**src/rtl/canny_pkg.sv**
```systemverilog
// rtl/canny_pkg.sv - shared edge-detector constants, luminance weights and FSM encoding
package canny_pkg;

    localparam int NPIX = 40000;
    localparam int AW   = 16;

    localparam logic [15:0] W_R      = 16'd77;
    localparam logic [15:0] W_G      = 16'd150;
    localparam logic [15:0] W_B      = 16'd29;
    localparam logic [15:0] LUMA_RND = 16'd128;

    localparam logic [1:0] ST_IDLE  = 2'd0;
    localparam logic [1:0] ST_RUN   = 2'd1;
    localparam logic [1:0] ST_DRAIN = 2'd2;
    localparam logic [1:0] ST_DONE  = 2'd3;

    typedef struct packed {
        logic [15:0] pr;
        logic [15:0] pg;
        logic [15:0] pb;
    } luma_prod_t;

    // Weights sum to 256, so the 16-bit sum cannot overflow and the high byte is the rounded luma.
    function automatic logic [7:0] luma_round(input luma_prod_t p);
        logic [15:0] sum;
        sum = p.pr + p.pg + p.pb + LUMA_RND;
        return sum[15:8];
    endfunction

endpackage

```
**src/rtl/rgb2gray_stage_if.sv**
```systemverilog
// rtl/rgb2gray_stage_if.sv - RGB source and grayscale destination frame-buffer port bundle
interface rgb2gray_stage_if #(parameter int AW = canny_pkg::AW);

    logic [AW-1:0] src_addr;
    logic [23:0]   src_rd;
    logic          dst_we;
    logic [AW-1:0] dst_addr;
    logic [7:0]    dst_wd;

    modport master (output src_addr, input src_rd, output dst_we, output dst_addr, output dst_wd);
    modport slave  (input src_addr, output src_rd, input dst_we, input dst_addr, input dst_wd);

endinterface

```
**src/rtl/rgb2gray_mul.sv**
```systemverilog
// rtl/rgb2gray_mul.sv - registered weighted R/G/B products for the luminance adder
module rgb2gray_mul
    import canny_pkg::*;
(
    input  logic       clk,
    input  logic       rst_n,
    input  logic       en,
    input  logic [23:0] rgb,
    output luma_prod_t prod_q
);

    luma_prod_t prod_d;

    always_comb begin
        prod_d = prod_q;
        if (en) begin
            prod_d.pr = W_R * {8'd0, rgb[23:16]};
            prod_d.pg = W_G * {8'd0, rgb[15:8]};
            prod_d.pb = W_B * {8'd0, rgb[7:0]};
        end
    end

    always_ff @(posedge clk or negedge rst_n) begin
        if (!rst_n) begin
            prod_q <= '0;
        end else begin
            prod_q <= prod_d;
        end
    end

endmodule

```
**src/rtl/rgb2gray_stage.sv**
```systemverilog
// rtl/rgb2gray_stage.sv - streams the RGB frame buffer through a 2-stage luma pipeline into the gray buffer
module rgb2gray_stage
    import canny_pkg::*;
#(
    parameter int FRAME_NPIX = NPIX
) (
    input  logic             clk,
    input  logic             rst_n,
    input  logic             start,
    rgb2gray_stage_if.master fb,
    output logic             busy,
    output logic             done
);

    localparam logic [AW-1:0] LAST_ADDR = AW'(FRAME_NPIX - 1);

    logic [1:0]    state_q, state_d;
    logic [AW-1:0] cnt_q, cnt_d;
    logic [AW-1:0] addr_q, addr_d;
    logic          v1_q, v1_d;
    logic          run;
    luma_prod_t    prod_q;

    assign run = (state_q == ST_RUN);

    rgb2gray_mul u_mul (
        .clk    (clk),
        .rst_n  (rst_n),
        .en     (run),
        .rgb    (fb.src_rd),
        .prod_q (prod_q)
    );

    // Counter parks at the last address through DRAIN and is cleared on the way into DONE.
    always_comb begin
        state_d = state_q;
        cnt_d   = cnt_q;
        case (state_q)
            ST_IDLE: begin
                if (start) begin
                    state_d = ST_RUN;
                    cnt_d   = '0;
                end
            end
            ST_RUN: begin
                if (cnt_q == LAST_ADDR) begin
                    state_d = ST_DRAIN;
                end else begin
                    cnt_d = cnt_q + AW'(1);
                end
            end
            ST_DRAIN: begin
                state_d = ST_DONE;
                cnt_d   = '0;
            end
            default: begin
                state_d = ST_IDLE;
                cnt_d   = '0;
            end
        endcase
    end

    always_comb begin
        addr_d = run ? cnt_q : addr_q;
        v1_d   = run;
    end

    always_ff @(posedge clk or negedge rst_n) begin
        if (!rst_n) begin
            state_q <= ST_IDLE;
            cnt_q   <= '0;
            addr_q  <= '0;
            v1_q    <= 1'b0;
        end else begin
            state_q <= state_d;
            cnt_q   <= cnt_d;
            addr_q  <= addr_d;
            v1_q    <= v1_d;
        end
    end

    assign fb.src_addr = cnt_q;
    assign fb.dst_we   = v1_q;
    assign fb.dst_addr = addr_q;
    assign fb.dst_wd   = luma_round(prod_q);
    assign busy        = (state_q == ST_RUN) || (state_q == ST_DRAIN);
    assign done        = (state_q == ST_DONE);

endmodule

```
**src/flat_wrapper.sv**
```systemverilog
// flat-port wrapper written by rule: the top's interface ports become plain ports
module rgb2gray_stage_flat import canny_pkg::*;
#(
    parameter int FRAME_NPIX = NPIX
)
  (clk, rst_n, start, busy, done, fb_src_addr, fb_src_rd, fb_dst_we, fb_dst_addr, fb_dst_wd);
  rgb2gray_stage_if fb_i ();
  input  logic clk;
  input  logic rst_n;
  input  logic start;
  output logic busy;
  output logic done;
  output wire logic [$bits(fb_i.src_addr)-1:0] fb_src_addr;
  input wire logic [$bits(fb_i.src_rd)-1:0] fb_src_rd;
  output wire logic [$bits(fb_i.dst_we)-1:0] fb_dst_we;
  output wire logic [$bits(fb_i.dst_addr)-1:0] fb_dst_addr;
  output wire logic [$bits(fb_i.dst_wd)-1:0] fb_dst_wd;
  assign fb_src_addr = fb_i.src_addr;
  assign fb_i.src_rd = fb_src_rd;
  assign fb_dst_we = fb_i.dst_we;
  assign fb_dst_addr = fb_i.dst_addr;
  assign fb_dst_wd = fb_i.dst_wd;
  rgb2gray_stage #(.FRAME_NPIX(FRAME_NPIX)) u_core (.clk(clk), .rst_n(rst_n), .start(start), .fb(fb_i), .busy(busy), .done(done));
endmodule
```
**config.mk**
```make
export PLATFORM = ihp-sg13g2
export DESIGN_NAME = rgb2gray_stage_flat
export DESIGN_NICKNAME = d
export VERILOG_FILES = /design/src/rtl/canny_pkg.sv /design/src/rtl/rgb2gray_stage_if.sv /design/src/rtl/rgb2gray_mul.sv /design/src/rtl/rgb2gray_stage.sv /design/src/flat_wrapper.sv
export SDC_FILE = /design/constraint.sdc
export NUM_CORES = 1
export LEC_CHECK = 0
export BUFFER_PORTS_ARGS = -buffer_cell sg13g2_buf_1
export CAP_MARGIN = 20
export CORE_UTILIZATION = 51
export CTS_CLUSTER_SIZE = 8
export DETAILED_ROUTE_END_ITERATION = 8
export PLACE_DENSITY = 0.73
export SETUP_SLACK_MARGIN = 0.05
export SLEW_MARGIN = 20
export SYNTH_ARGS = -nofsm -noshare
export SYNTH_HDL_FRONTEND = slang
export SYNTH_SLANG_ARGS = --single-unit
```
**constraint.sdc**
```tcl
create_clock -name clk -period 1.9 [get_ports clk]
set_input_delay 0.475 -clock clk [delete_from_list [all_inputs] [get_ports clk]]
set_output_delay 0.475 -clock clk [all_outputs]
set_load 0.02 [all_outputs]
```
==> run summary, run 1 <==
The setup path with the least slack is of type reg2out. Setup repair after global routing could not meet its margin everywhere. The die is 200 um wide. The top fanout value on the critical path was 3.

The DRC violation total after the first TritonRoute iteration is 548, and the remaining routing DRC violations is 0. The category of the worst setup path launch point is a flip-flop. The run gives 0 as the diode insertion count for antenna repair. The total of max-cap violations was 0; the worst-case vdd ir drop was 17.8 mV. After layout, the design draws a total of 8.95 mW. The logs give 0 for the final hold violation count and 400 MHz for the fmax.

70 I/O pins were placed. The number of warning messages in the yosys log was 1; the total of hold buffers inserted after clock tree synthesis was 0. The first-pass detailed-route iteration total is 4. The number of antenna violations at the first check in global routing was 0; the post-synthesis sequential element count was 78. In the routed layout, each cell is associated on average with a via count of 5.77.

Compared with the post-synthesis result, the final layout area differs by 33.5%. The region available for standard cell placement spans 26800 um^2. The detailed-route wire length is 31.8 mm. Traced cell by cell, the critical path runs through xnor2_1, xnor2_1, xnor2_1, a221oi_1, or3_1, nor4_2, a21oi_2, nor3_1, a22oi_1, a21o_1, buf_8. The H-tree was split into 4 levels. The largest single stage delay on the critical path is 240 ps. Sequential elements use 27.5% of the synthesized area.

The detailed-route wire length per cell was 20.6 um; the row count was 43. Setup violations remaining at the end of the flow were counted as 8. The class of the most critical hold timing path was reg2reg. Each instance of the synthesized netlist takes up on average 12.6 um^2. In this run the static leakage power is 641 nW. In the global route stage, overall resource usage came out at 10.3%.

TritonCTS built the clock tree. The proportion of layout cells with a drive suffix above 1 is 12.7%. By area the synthesized netlist is led by sg13g2_dfrbpq_1, sg13g2_o21ai_1, sg13g2_xnor2_1, sg13g2_a21oi_1, sg13g2_nand2_1. The post-detailed-placement half-perimeter wirelength is 24.6 mm.

The cell type with the highest occurrence count on the critical path was sg13g2_xnor2_1. The later pin in the worst-skew pair is clocked with a latency of 290 ps. The number of global-route vias before repair is 8637. The net count reported at finish came out at 1561. The final reports fail on fanout limit, setup timing. The tightest hold path in the finished design has a slack of 286 ps.

At the end of routability-driven placement, the weighted congestion stood at 0.485. In this run the vertical extent of the chip is 200 um. Final worst-path setup slack: -601 ps. Once the floorplan was initialized, standard cells occupied 51.8% of the core. The run gives 1474 as the placed cell count. Clock skew on the completed layout was measured at 6.76 ps. The run gives 1 as the max-fanout violation count. The worst relative slew slack was 89.8%. The tools report the total number of clock tree sinks as 78. The number of well taps is 0, and the final worst-path cycle share is 132%. The run gives 1547 as the non-filler instance count after layout.

The tools report the endpoint type of the worst setup path as an output pin. For the worst setup path, the data arrival time is 2030 ps. The run finished, with violations left. The routed design could run at a clock period as short as 2500 ps.

For the pin with the worst max-slew slack, the measured transition is 255 ps. The total power divided by cell area is 483 nW/um^2, and the core utilization of the finished layout is 69.2%. Counting along the longest clock path gives a buffer depth of 2. Synthesis produced a netlist with a net count of 1131. Summed over all layers, the global routing overflow is 0. The number of port buffers is 69. The logs give 40000 um^2 for the floorplan die area and 17 for the maximum number of pins on one net before global-route repair. Synthesized instance count: 1104.

The tools report the buffer type at the clock tree root as sg13g2_buf_8. The largest individual stage delay along the critical path comes from the cell sg13g2_or3_1. The global-route wire length before repair was 50.4 mm. Clock-pin slew was measured on the worst setup and hold paths at 30 ps.

The number of buffers created by CTS is 17. The top-area cell type share of the netlist area was 27.5%. The logs give 35 for the distinct cell type count of the synthesized netlist and 0 for the final antenna-violating net count. STA puts the critical path data required time at 1420 ps.

The number of max-slew violations in the final report came out at 0. The synthesized design spends more area on one cell type than any other, namely sg13g2_dfrbpq_1. The logs give 13900 um^2 for the combined area of all synthesized cells and 8933 for the count of vias placed by the detailed router.
[flip-flops by register name (all words and copies together) (netlist names)]
| signal | count |
|---|---|
| u_core.u_mul.prod_q | 43 |
| u_core.fb.dst_addr | 16 |
| u_core.fb.src_addr | 16 |
| u_core.state_q | 2 |
| u_core.fb.dst_we | 1 |
[per-stage QoR]
step                      setup TNS (ps)  worst slack, ps  cell area (um^2)
final                              -3610             -601             18500
after global routing               -5220             -779             18500
after detailed placement           -5810             -335             16500
after CTS                          -3670             -590             17500
after floorplan                     -713             -119             14100
after global placement             -4610             -265             16500
[per-layer routing]
| layer | global-route usage [%] | wire (um) | up-vias |
|---|---|---|---|
| Metal1 | - | - | 4703 |
| Metal2 | 26.8 | 17300 | 3955 |
| Metal3 | 15.4 | 13200 | 275 |
| Metal4 | 0.0775 | 1340 | 0 |
| Metal5 | 0 | 0 | - |
[layout make-up]
type | count | area, um^2
clock inverter | 2 | 10.9
sequential | 78 | 3830
fill | 1358 | 8240
clock buffer | 30 | 844
timing repair buffer | 495 | 4360
inverter | 57 | 330
multi-input combinational | 885 | 9150
[cells in the final DEF (no fill, tap or decap), drive strengths merged]
cell and count:
nor2 108, and4 1, nor2b 28, and2 28, o21ai 148, or4 2
or3 6, a221oi 20, nand3b 4, nor4 5, a21o 22, nand2 122
a22oi 34, or2 17, nand2b 19, inv 59, nor3 27, nand3 25
nand4 8, and3 5, xor2 28, a21oi 108, dfrbpq 78, mux2 29
buf 525, xnor2 91
[critical path: cells and delay by family (launching register included)]
kind	cells	cell delay (ps)
AO/OA/AOI/OAI	4	530
XOR/XNOR	3	430
buffers and inverters	1	90
flip-flops	1	190
AND/OR/NAND/NOR	3	490
[final timing paths]
| kind | startpoint | to | slack, ps | cells past startpoint |
|---|---|---|---|---|
| max reg2reg | u_core.fb.src_addr[10] | u_core.fb.src_addr[5] | 200 | 10 |
| min | u_core.fb.dst_addr[15] | u_core.fb.dst_addr[15] | 290 | 2 |
| max in group asynchronous | rst_n | u_core.u_mul.prod_q[39] | 910 | 3 |
| min in group asynchronous | rst_n | u_core.fb.dst_addr[14] | 510 | 1 |
| max | u_core.u_mul.prod_q[7] | fb_dst_wd[7] | -600 | 11 |
| min reg2reg | u_core.fb.dst_addr[15] | u_core.fb.dst_addr[15] | 290 | 2 |
[cells by family (layout without fill, tap and decap cells)]
logic type                after synthesis  in the layout  share of synthesized area (%)
AOI/OAI and AO/OA                     332            332                           23.7
xor gates and xnor gates              119            119                           12.5
buffers and inverters                 141            584                           8.10
DFF                                    78             78                           27.5
muxes                                  29             29                           3.79
and+or+nand+nor                       405            405                           24.4
[report_power, final]
group	switching [mW]	internal, mW	total [mW]
Sequential	0.124	2.46	2.58
Clock	0.562	1.34	1.90
Combinational	2.40	2.07	4.47
Total	3.08	5.86	8.95
[synthesized netlist by cell type]
cell	count
sg13g2_or2_1	17
sg13g2_nor4_1	5
sg13g2_a21oi_2	6
sg13g2_inv_2	1
sg13g2_and4_1	1
sg13g2_mux2_1	29
sg13g2_buf_1	42
sg13g2_nand2b_1	19
sg13g2_inv_1	56
sg13g2_a21o_1	22
sg13g2_nand3b_1	4
sg13g2_xor2_1	28
sg13g2_a22oi_1	34
sg13g2_a221oi_1	20
sg13g2_a21oi_1	102
sg13g2_nand2_2	3
sg13g2_and2_1	28
sg13g2_nand3_1	25
sg13g2_buf_8	6
sg13g2_buf_4	7
sg13g2_dfrbpq_1	78
sg13g2_or3_1	6
sg13g2_nor2_2	2
sg13g2_nand4_1	8
sg13g2_and3_1	5
sg13g2_nor3_2	1
sg13g2_nand2_1	119
sg13g2_nor2_1	106
sg13g2_nor2b_1	27
sg13g2_nor2b_2	1
sg13g2_nor3_1	26
sg13g2_or4_1	2
sg13g2_xnor2_1	91
sg13g2_o21ai_1	148
sg13g2_buf_2	29
[what timing repair did]
item                                    CTS  global route
setup buffers                             8            35
gates resized for setup                  22           139
pin swaps                                21            91
endpoints found under the setup margin   16            25
(Power assumes the default switching activity.)
==> inputs of run 2 (changes only) <==
--- a/config.mk
+++ b/config.mk
@@ -7,6 +7,7 @@
 export LEC_CHECK = 0
 export BUFFER_PORTS_ARGS = -buffer_cell sg13g2_buf_1
 export CAP_MARGIN = 20
+export CORE_MARGIN = 30
 export CORE_UTILIZATION = 51
 export CTS_CLUSTER_SIZE = 8
 export DETAILED_ROUTE_END_ITERATION = 8
==> run 2 against run 1 <==
Critical path depth up 2. Global-route usage down 2.1 points. Largest power group unchanged. Register-to-register slack about the same. Routed wire length up 4.0%. Clock skew down 0.53 ps. Cell count up 2.1%. The run still ends with fanout limit, setup timing unresolved. Critical endpoint unchanged. Setup slack better by 46 ps.
==> run summary, run 2 (synthesis gave the netlist of run 1 again) <==
The flow ran to the end, but the final reports show violations. The checks that failed: fanout limit, setup timing. The total of endpoints with negative setup slack in the final report was 8 (unchanged).

For the row count, the log shows 43 (unchanged). TritonCTS built the clock tree. In this run the critical register-to-register path is captured at u_core.fb.src_addr[8]. The logs give 0 (unchanged) for the diode insertion count for antenna repair and 17 (unchanged) for the maximum number of pins on one net before global-route repair. For the count of vias placed by the detailed router, the log shows 9137 (+2.3%). The tools report the final weighted congestion of routability-driven global placement as 0.493 (+1.6%). Number of port buffers: 69 (unchanged). The run gives 16600 um^2 (+0.42%) as the cell area after placement.

The die outline height is 225 um (+13%), and the required time of the critical path is 1420 ps (about the same). The detailed-route wire length per cell came out at 21.0 um (+1.9%). The total power divided by cell area is 481 nW/um^2 (-0.52%).

For the H-tree depth reported by CTS, the log shows 4 (unchanged). The signal on the critical path passes through xnor2_1, xnor2_1, a21oi_1, or3_1, a221oi_1, nor3_2, buf_2, a22oi_1, a21oi_2, nand2b_1, a22oi_1, a21o_1, buf_8. The cell depth of the worst flop-to-flop path came out at 11 (+1). The top fanout value on the critical path was 3 (unchanged).

The run gives 8704 (+0.78%) as the number of global-route vias before repair. Critical path class: reg2out. The tools report the worst relative slew slack as 89.7% (-0.14 points). The sum of Metal4 wire segment lengths after detailed routing came out at 1.54 mm (+15%).

The number of buffers created by CTS is 17 (unchanged). The run gives 0.110% (+0.033 points) as the fraction of Metal4 tracks used by global routing. Leaving out fill and tap cells, the most frequent cells in the layout are sg13g2_buf_1, sg13g2_o21ai_1, sg13g2_nand2_1. The post-CTS clock slew at the launch and capture registers of the worst setup and hold paths is 30 ps (about the same), and the fmax is 407 MHz (+1.9%). The initial core utilization was 51.8% (unchanged); the cell area after layout was 18800 um^2 (+1.4%).

The later-pin clock latency in the skew report was 290 ps (about the same). Setup repair after global routing could not meet its margin everywhere. The detailed-route wire length is 33.1 mm (+4.0%). The reg-to-reg critical path startpoint was u_core.fb.src_addr[11]. The non-filler instance count after layout is 1579 (+2.1%), and the global-route usage over all layers is 8.14% (-2.1 points). Buffer levels on the longest clock path: 2 (unchanged).

The number of max-slew violations in the final report was 0 (unchanged). The peak-usage layer in the global routing report was Metal2. Wire length on Metal2: 18.3 mm (+5.7%).

The logs give 3830 um^2 (unchanged) for the sequential cell area and 289 ps (+3.57 ps) for the smallest hold slack. The arrival time reported for the critical path endpoint is 1980 ps (-50 ps). The worst setup skew after layout came out at 6.23 ps (-0.526 ps). The total I/O pin count was 70 (unchanged); the detailed-route vias per instance was 5.79 (+0.21%).

The sum of Metal3 wire segment lengths after detailed routing is 13.3 mm (+0.52%), and the total of max-cap violations is 0 (unchanged). The worst setup path startpoint was u_core.u_mul.prod_q[18]. The final worst-path cycle share is 129% (-2.4 points), and the total of hold buffers inserted after clock tree synthesis is 0 (unchanged). The logs give 0 (unchanged) for the final global-route overflow total and 0 (unchanged) for the final antenna-violating net count.

For the slack of the worst reg-to-reg path, the log shows 190 ps (about the same). For the floorplan die area, the log shows 50600 um^2 (+27%). The proportion of layout cells with a drive suffix above 1 works out to 12.0% (-0.70 points).

On the critical path, the stage with the largest delay is an instance of sg13g2_a221oi_1. The static leakage is 635 nW (-0.96%), and the minimum clock period after layout is 2450 ps (-46.4 ps). The run gives 503 (-8.2%) as the DRC violation total after the first TritonRoute iteration. Global routing Metal2 resource utilization: 21.3% (-5.5 points). First-pass detailed-route iteration total: 5 (+1).

The global routing usage on Metal3 came out at 12.1% (-3.3 points). For the final worst-path setup slack, the log shows -555 ps (+46.4 ps). Buffer type at the clock tree root: sg13g2_buf_8. The tools report the number of antenna violations at the first check in global routing as 0 (unchanged). The critical path ends at fb_dst_wd[7].

The max-fanout violation count was 1 (unchanged). The total number of clock tree sinks is 78 (unchanged). The peak per-stage delay on the critical path was 210 ps (-30 ps); the count of fill cells added during filler insertion was 1321 (-2.7%). The area growth from synthesis to final layout was 35.4%. The tools report the placed cell count as 1480 (+0.41%). The final hold violation count was 0 (unchanged). The placeable core area came out at 26800 um^2 (unchanged).

The logs give 1593 (+2.0%) for the net count reported at finish and 0 (unchanged) for the number of well taps. The class of the most critical hold timing path is reg2reg. The footprint of the multi-input gates is 9130 um^2 (-0.24%). The run gives 9.03 mW (+0.89%) as the overall power consumption. Counting flops per register, the top entry is u_core.u_mul.prod_q. The worst-case vdd ir drop is 14.0 mV (-21%). The number of flip-flops in the largest register is 43 (unchanged), and the global-route wire length before repair is 51.5 mm (+2.1%).

Leaving out fill and tap cells, the most frequent cell in the layout is sg13g2_buf_1. The remaining routing DRC violations is 0 (unchanged). Width of the die: 225 um (+13%). The actual transition at the worst max-transition pin was 258 ps (+3.47 ps). STA classifies the critical path endpoint as an output pin. Post-detailed-placement half-perimeter wirelength: 25.3 mm (+2.7%).

The worst setup path is launched from a flip-flop.
==> run 2: cell types whose count changed in the layout (fill, tap and decap cells not counted), sizes merged <==
cell and delta:
buf +32
==> run 2: area by class of cell <==
type                            count  area share, %
Clock buffer                       30           4.49
Clock inverter                      2         0.0579
Inverter                           57           1.74
Multi-Input combinational cell    885           48.6
Sequential cell                    78           20.4
Timing Repair Buffer              527           24.7
==> run 2: critical path: cells and delay by family (launching register included) <==
family | cells | cell delay, ps
compound gates | 6 | 720
xor+xnor | 2 | 230
buf+inv | 2 | 180
flops | 1 | 190
simple gates | 3 | 380
==> run 2: timing repair <==
action	in CTS	in global routing
pin swaps	21	83
endpoints found under the hold margin	0	0
setup endpoints to repair	20	24
setup buffers	25	46
gates resized for setup	23	121
==> run 2: worst min path at each step <==
stage                                   to  slack (ps)  cells past startpoint              startpoint
floorplan           u_core.u_mul.prod_q[1]         270                      2  u_core.u_mul.prod_q[1]
global placement    u_core.fb.dst_addr[15]         270                      2  u_core.fb.dst_addr[15]
detailed placement   u_core.fb.dst_addr[9]         280                      2   u_core.fb.dst_addr[9]
CTS                 u_core.fb.dst_addr[12]         290                      2  u_core.fb.dst_addr[12]
global route         u_core.fb.src_addr[2]         310                      1       u_core.state_q[1]
finish               u_core.fb.src_addr[2]         290                      1       u_core.state_q[1]
==> run 2: power by group <==
group	switching, mW	total [mW]	internal [mW]
clock	0.565	1.90	1.34
sequential	0.122	2.58	2.46
combinational	2.45	4.54	2.09
==> run 2: through the flow <==
step | setup WS [ps] | utilization (%) | setup TNS (ps)
2_1_floorplan | -119 | - | -713
3_3_place_gp | -341 | 62.1 | -4950
3_5_place_dp | -362 | 62.1 | -6300
4_1_cts | -569 | 66.2 | -3740
5_1_grt | -719 | 70.2 | -5110
6_report | -555 | 70.2 | -3650
==> run 2: routing by layer <==
metal | vias to the layer above | share of wire, %
Metal1 | 4781 | -
Metal3 | 294 | 40
Metal4 | 2 | 4.7
Metal5 | - | 0.033
Metal2 | 4060 | 55
==> inputs of run 3 (changes only) <==
--- a/config.mk
+++ b/config.mk
@@ -8,10 +8,10 @@
 export BUFFER_PORTS_ARGS = -buffer_cell sg13g2_buf_1
 export CAP_MARGIN = 20
 export CORE_MARGIN = 30
-export CORE_UTILIZATION = 51
+export CORE_UTILIZATION = 54
 export CTS_CLUSTER_SIZE = 8
 export DETAILED_ROUTE_END_ITERATION = 8
-export PLACE_DENSITY = 0.73
+export PLACE_DENSITY = 0.76
 export SETUP_SLACK_MARGIN = 0.05
 export SLEW_MARGIN = 20
 export SYNTH_ARGS = -nofsm -noshare
==> run 3 against run 2 <==
The flow still finishes with violations (fanout limit, setup timing). Critical path depth up 1. Count of clock-buffer cells in the layout unchanged. Clock power is essentially flat. Non-clock buffer count is 7 lower. Largest power group unchanged.
==> run summary, run 3 (synthesis gave the netlist of run 1 again) <==
Net count reported at finish: 1586 (-0.44%). Die outline height: 220 um (-2.1%). The tools report the slack of the worst reg-to-reg path as 220 ps (+30 ps). Slowest library cell on the worst path: sg13g2_dfrbpq_2.

TritonCTS built the clock tree. The overall power consumption is 9.08 mW (+0.61%), and the placed cell count is 1490 (+0.68%). The placeable core area came out at 25400 um^2 (-5.2%).

For the DRC violation total after the first TritonRoute iteration, the log shows 613 (+22%). Max-fanout violation count: 1 (unchanged). The category of the worst setup path launch point is a flip-flop. The endpoint type of the worst setup path was an output pin. The detailed-route vias per instance was 6.03 (+4.2%).

The buffer levels on the longest clock path was 2 (unchanged); the required time of the critical path was 1420 ps (about the same). The final worst-path setup slack is -638 ps (-83.2 ps). Startpoint of the most critical hold path: u_core.fb.dst_addr[15]. The net switching share of the total power is 35.2% (+0.40 points). Width of the die: 220 um (-2.1%). For the global-route usage over all layers, the log shows 9.15% (+1.0 points).

The static leakage was 552 nW (-13%); the part of the total power dissipated in sequential elements was 28.5% (about the same). The kind of cell with the highest combined delay along the critical path is compound AO/OA/AOI/OAI gates. The critical path goes through xnor2_1, xnor2_1, a21oi_2, or3_1, a221oi_1, buf_2, nor3_2, buf_2, a22oi_1, a21oi_2, nand2b_2, a22oi_1, a21o_1, buf_8.

The global-route wire length before repair is 54.1 mm (+5.0%). The total power divided by cell area was 484 nW/um^2 (+0.73%); the floorplan die area was 48500 um^2 (-4.1%). The worst-case vdd ir drop was 29.1 mV (+110%). The run gives 2.01 mm (+31%) as the sum of Metal4 wire segment lengths after detailed routing. Number of antenna violations at the first check in global routing: 0 (unchanged). The library cells used most frequently in the layout, excluding fill and tap cells, are sg13g2_buf_1, sg13g2_o21ai_1, sg13g2_nand2_1. Cell-internal power: 5.89 mW (about the same).

The reg-to-reg critical path startpoint is u_core.fb.src_addr[11]. The run gives 34.7 mm (+4.9%) as the detailed-route wire length. The area growth from synthesis to final layout came out at 35.3%. The minimum clock period after layout is 2540 ps (+83.2 ps), and the arrival time reported for the critical path endpoint is 2060 ps (+80 ps). The sum of Metal3 wire segment lengths after detailed routing is 13.8 mm (+4.4%). Buffer type at the clock tree root: sg13g2_buf_8. The initial core utilization was 54.7% (+2.8 points).

Setup repair after global routing could not meet its margin everywhere. Ranked by flip-flop count, first place goes to u_core.u_mul.prod_q. The run gives 1572 (-0.44%) as the non-filler instance count after layout. The run gives 0 (unchanged) as the total of max-cap violations. The worst relative slew slack was 89.6% (-0.11 points). The peak per-stage delay on the critical path came out at 190 ps (-20 ps).

The number of port buffers is 69 (unchanged). The wire length on Metal2 was 18.8 mm (+3.1%); the number of buffers created by CTS was 17 (unchanged). The count of vias placed by the detailed router is 9480 (+3.8%). The total of hold buffers inserted after clock tree synthesis was 0 (unchanged).

Number of global-route vias before repair: 8812 (+1.2%). The run finished, with violations left. The final global-route overflow total came out at 0 (unchanged). The logs give 290 ps (about the same) for the later-pin clock latency in the skew report and 26.2 mm (+3.4%) for the post-detailed-placement half-perimeter wirelength. The tools report the smallest hold slack as 283 ps (-6.48 ps). Final worst-path cycle share: 134% (+4.4 points). The library cell used most frequently in the layout, excluding fill and tap cells, is sg13g2_buf_1. The total number of clock tree sinks was 78 (unchanged).

The number of buffers and inverters on the critical path works out to 3 (+1). The tools report the part of the power in the clock network as 21.2% (about the same). The final hold violation count was 0 (unchanged); the remaining routing DRC violations was 0 (unchanged). For the first-pass detailed-route iteration total, the log shows 5 (unchanged). The tools report the number of max-slew violations in the final report as 0 (unchanged).

The checks that failed: fanout limit, setup timing. The post-CTS clock slew at the launch and capture registers of the worst setup and hold paths is 30 ps (about the same). The core utilization of the finished layout was 73.9% (+3.7 points).

The final antenna-violating net count is 0 (unchanged). The number of well taps was 0 (unchanged). The total of endpoints with negative setup slack in the final report was 10 (+2). The diode insertion count for antenna repair was 0 (unchanged); the detailed-route wire length per cell was 22.1 um (+5.4%). The worst setup skew after layout came out at 3.15 ps (-3.08 ps).

For the final setup TNS, the log shows -4210 ps (-555 ps). The proportion of layout cells with a drive suffix above 1 works out to 11.5% (-0.46 points). The run gives 42 (-2.3%) as the row count. The tools report the worst setup path startpoint as u_core.u_mul.prod_q[34]. Class of the most critical hold timing path: reg2reg. The logs give 394 MHz (-3.3%) for the fmax and 3.20 mW (+1.8%) for the net load switching power. The run gives 17 (unchanged) as the maximum number of pins on one net before global-route repair.

For the power share of the combinational group, the log shows 50.3% (about the same). The H-tree depth reported by CTS is 4 (unchanged). The total I/O pin count came out at 70 (unchanged).

The number of flip-flops in the largest register was 43 (unchanged); the final weighted congestion of routability-driven global placement was 0.492 (-0.22%). The top fanout value on the critical path came out at 3 (unchanged). The critical path in this run is classified as reg2out.

The actual transition at the worst max-transition pin came out at 261 ps (+2.77 ps).
## run 3: final cells by class
| class | count | area [um^2] |
|---|---|---|
| clock buffer | 30 | 844 |
| sequential | 78 | 3830 |
| multi-input combinational | 885 | 9130 |
| inverter | 57 | 319 |
| clock inverter | 2 | 10.9 |
| fill | 1195 | 6610 |
| timing repair buffer | 520 | 4630 |
## run 3: per-layer routing
| layer | global-route usage [%] | vias to the layer above | share of wire, % |
|---|---|---|---|
| Metal4 | 0.225 | 2 | 5.8 |
| Metal2 | 24.5 | 4324 | 54 |
| Metal5 | 0 | - | 0.040 |
| Metal1 | - | 4754 | - |
| Metal3 | 13.1 | 400 | 40 |
## run 3: worst register-to-register path, stage delays in order (launching register included)
cell and delay [ps]:
sg13g2_dfrbpq_1 230, sg13g2_nand4_1 140, sg13g2_nor2_1 100, sg13g2_nand4_1 160, sg13g2_a21oi_1 150, sg13g2_a21oi_2 90, sg13g2_buf_1 130, sg13g2_nor2_1 180
sg13g2_buf_1 150, sg13g2_a21oi_1 50, sg13g2_nor3_1 140
## run 3: path summary, 6_finish.rpt
| check | to | depth (start not counted) |
|---|---|---|
| max reg2reg | u_core.fb.src_addr[8] | 10 |
| min in group asynchronous | u_core.u_mul.prod_q[31] | 1 |
| max in group asynchronous | u_core.fb.src_addr[7] | 3 |
| min | u_core.fb.dst_addr[15] | 2 |
| max | fb_dst_wd[7] | 14 |
| min reg2reg | u_core.fb.dst_addr[15] | 2 |
## run 3: power groups by stage
stage	clock, mW	sequential [mW]	combinational, mW
6_report	1.92	2.59	4.57
5_1_grt	2.00	2.60	5.06
3_3_place_gp	0	2.59	4.00
4_1_cts	1.93	2.58	4.40
2_1_floorplan	0	2.58	2.66
3_5_place_dp	0	2.59	4.10
## run 3: through the flow
step	cell area (um^2)	setup slack, ps
global placement	16700	-279
global route	18800	-788
detailed placement	16700	-323
CTS	17900	-648
floorplan	14100	-119
finish	18800	-638
## run 3: repair_timing
item	4_1_cts	5_1_grt
pin swaps	27	87
resized for setup	32	104
setup buffers	31	26
endpoints found under the setup margin	19	27
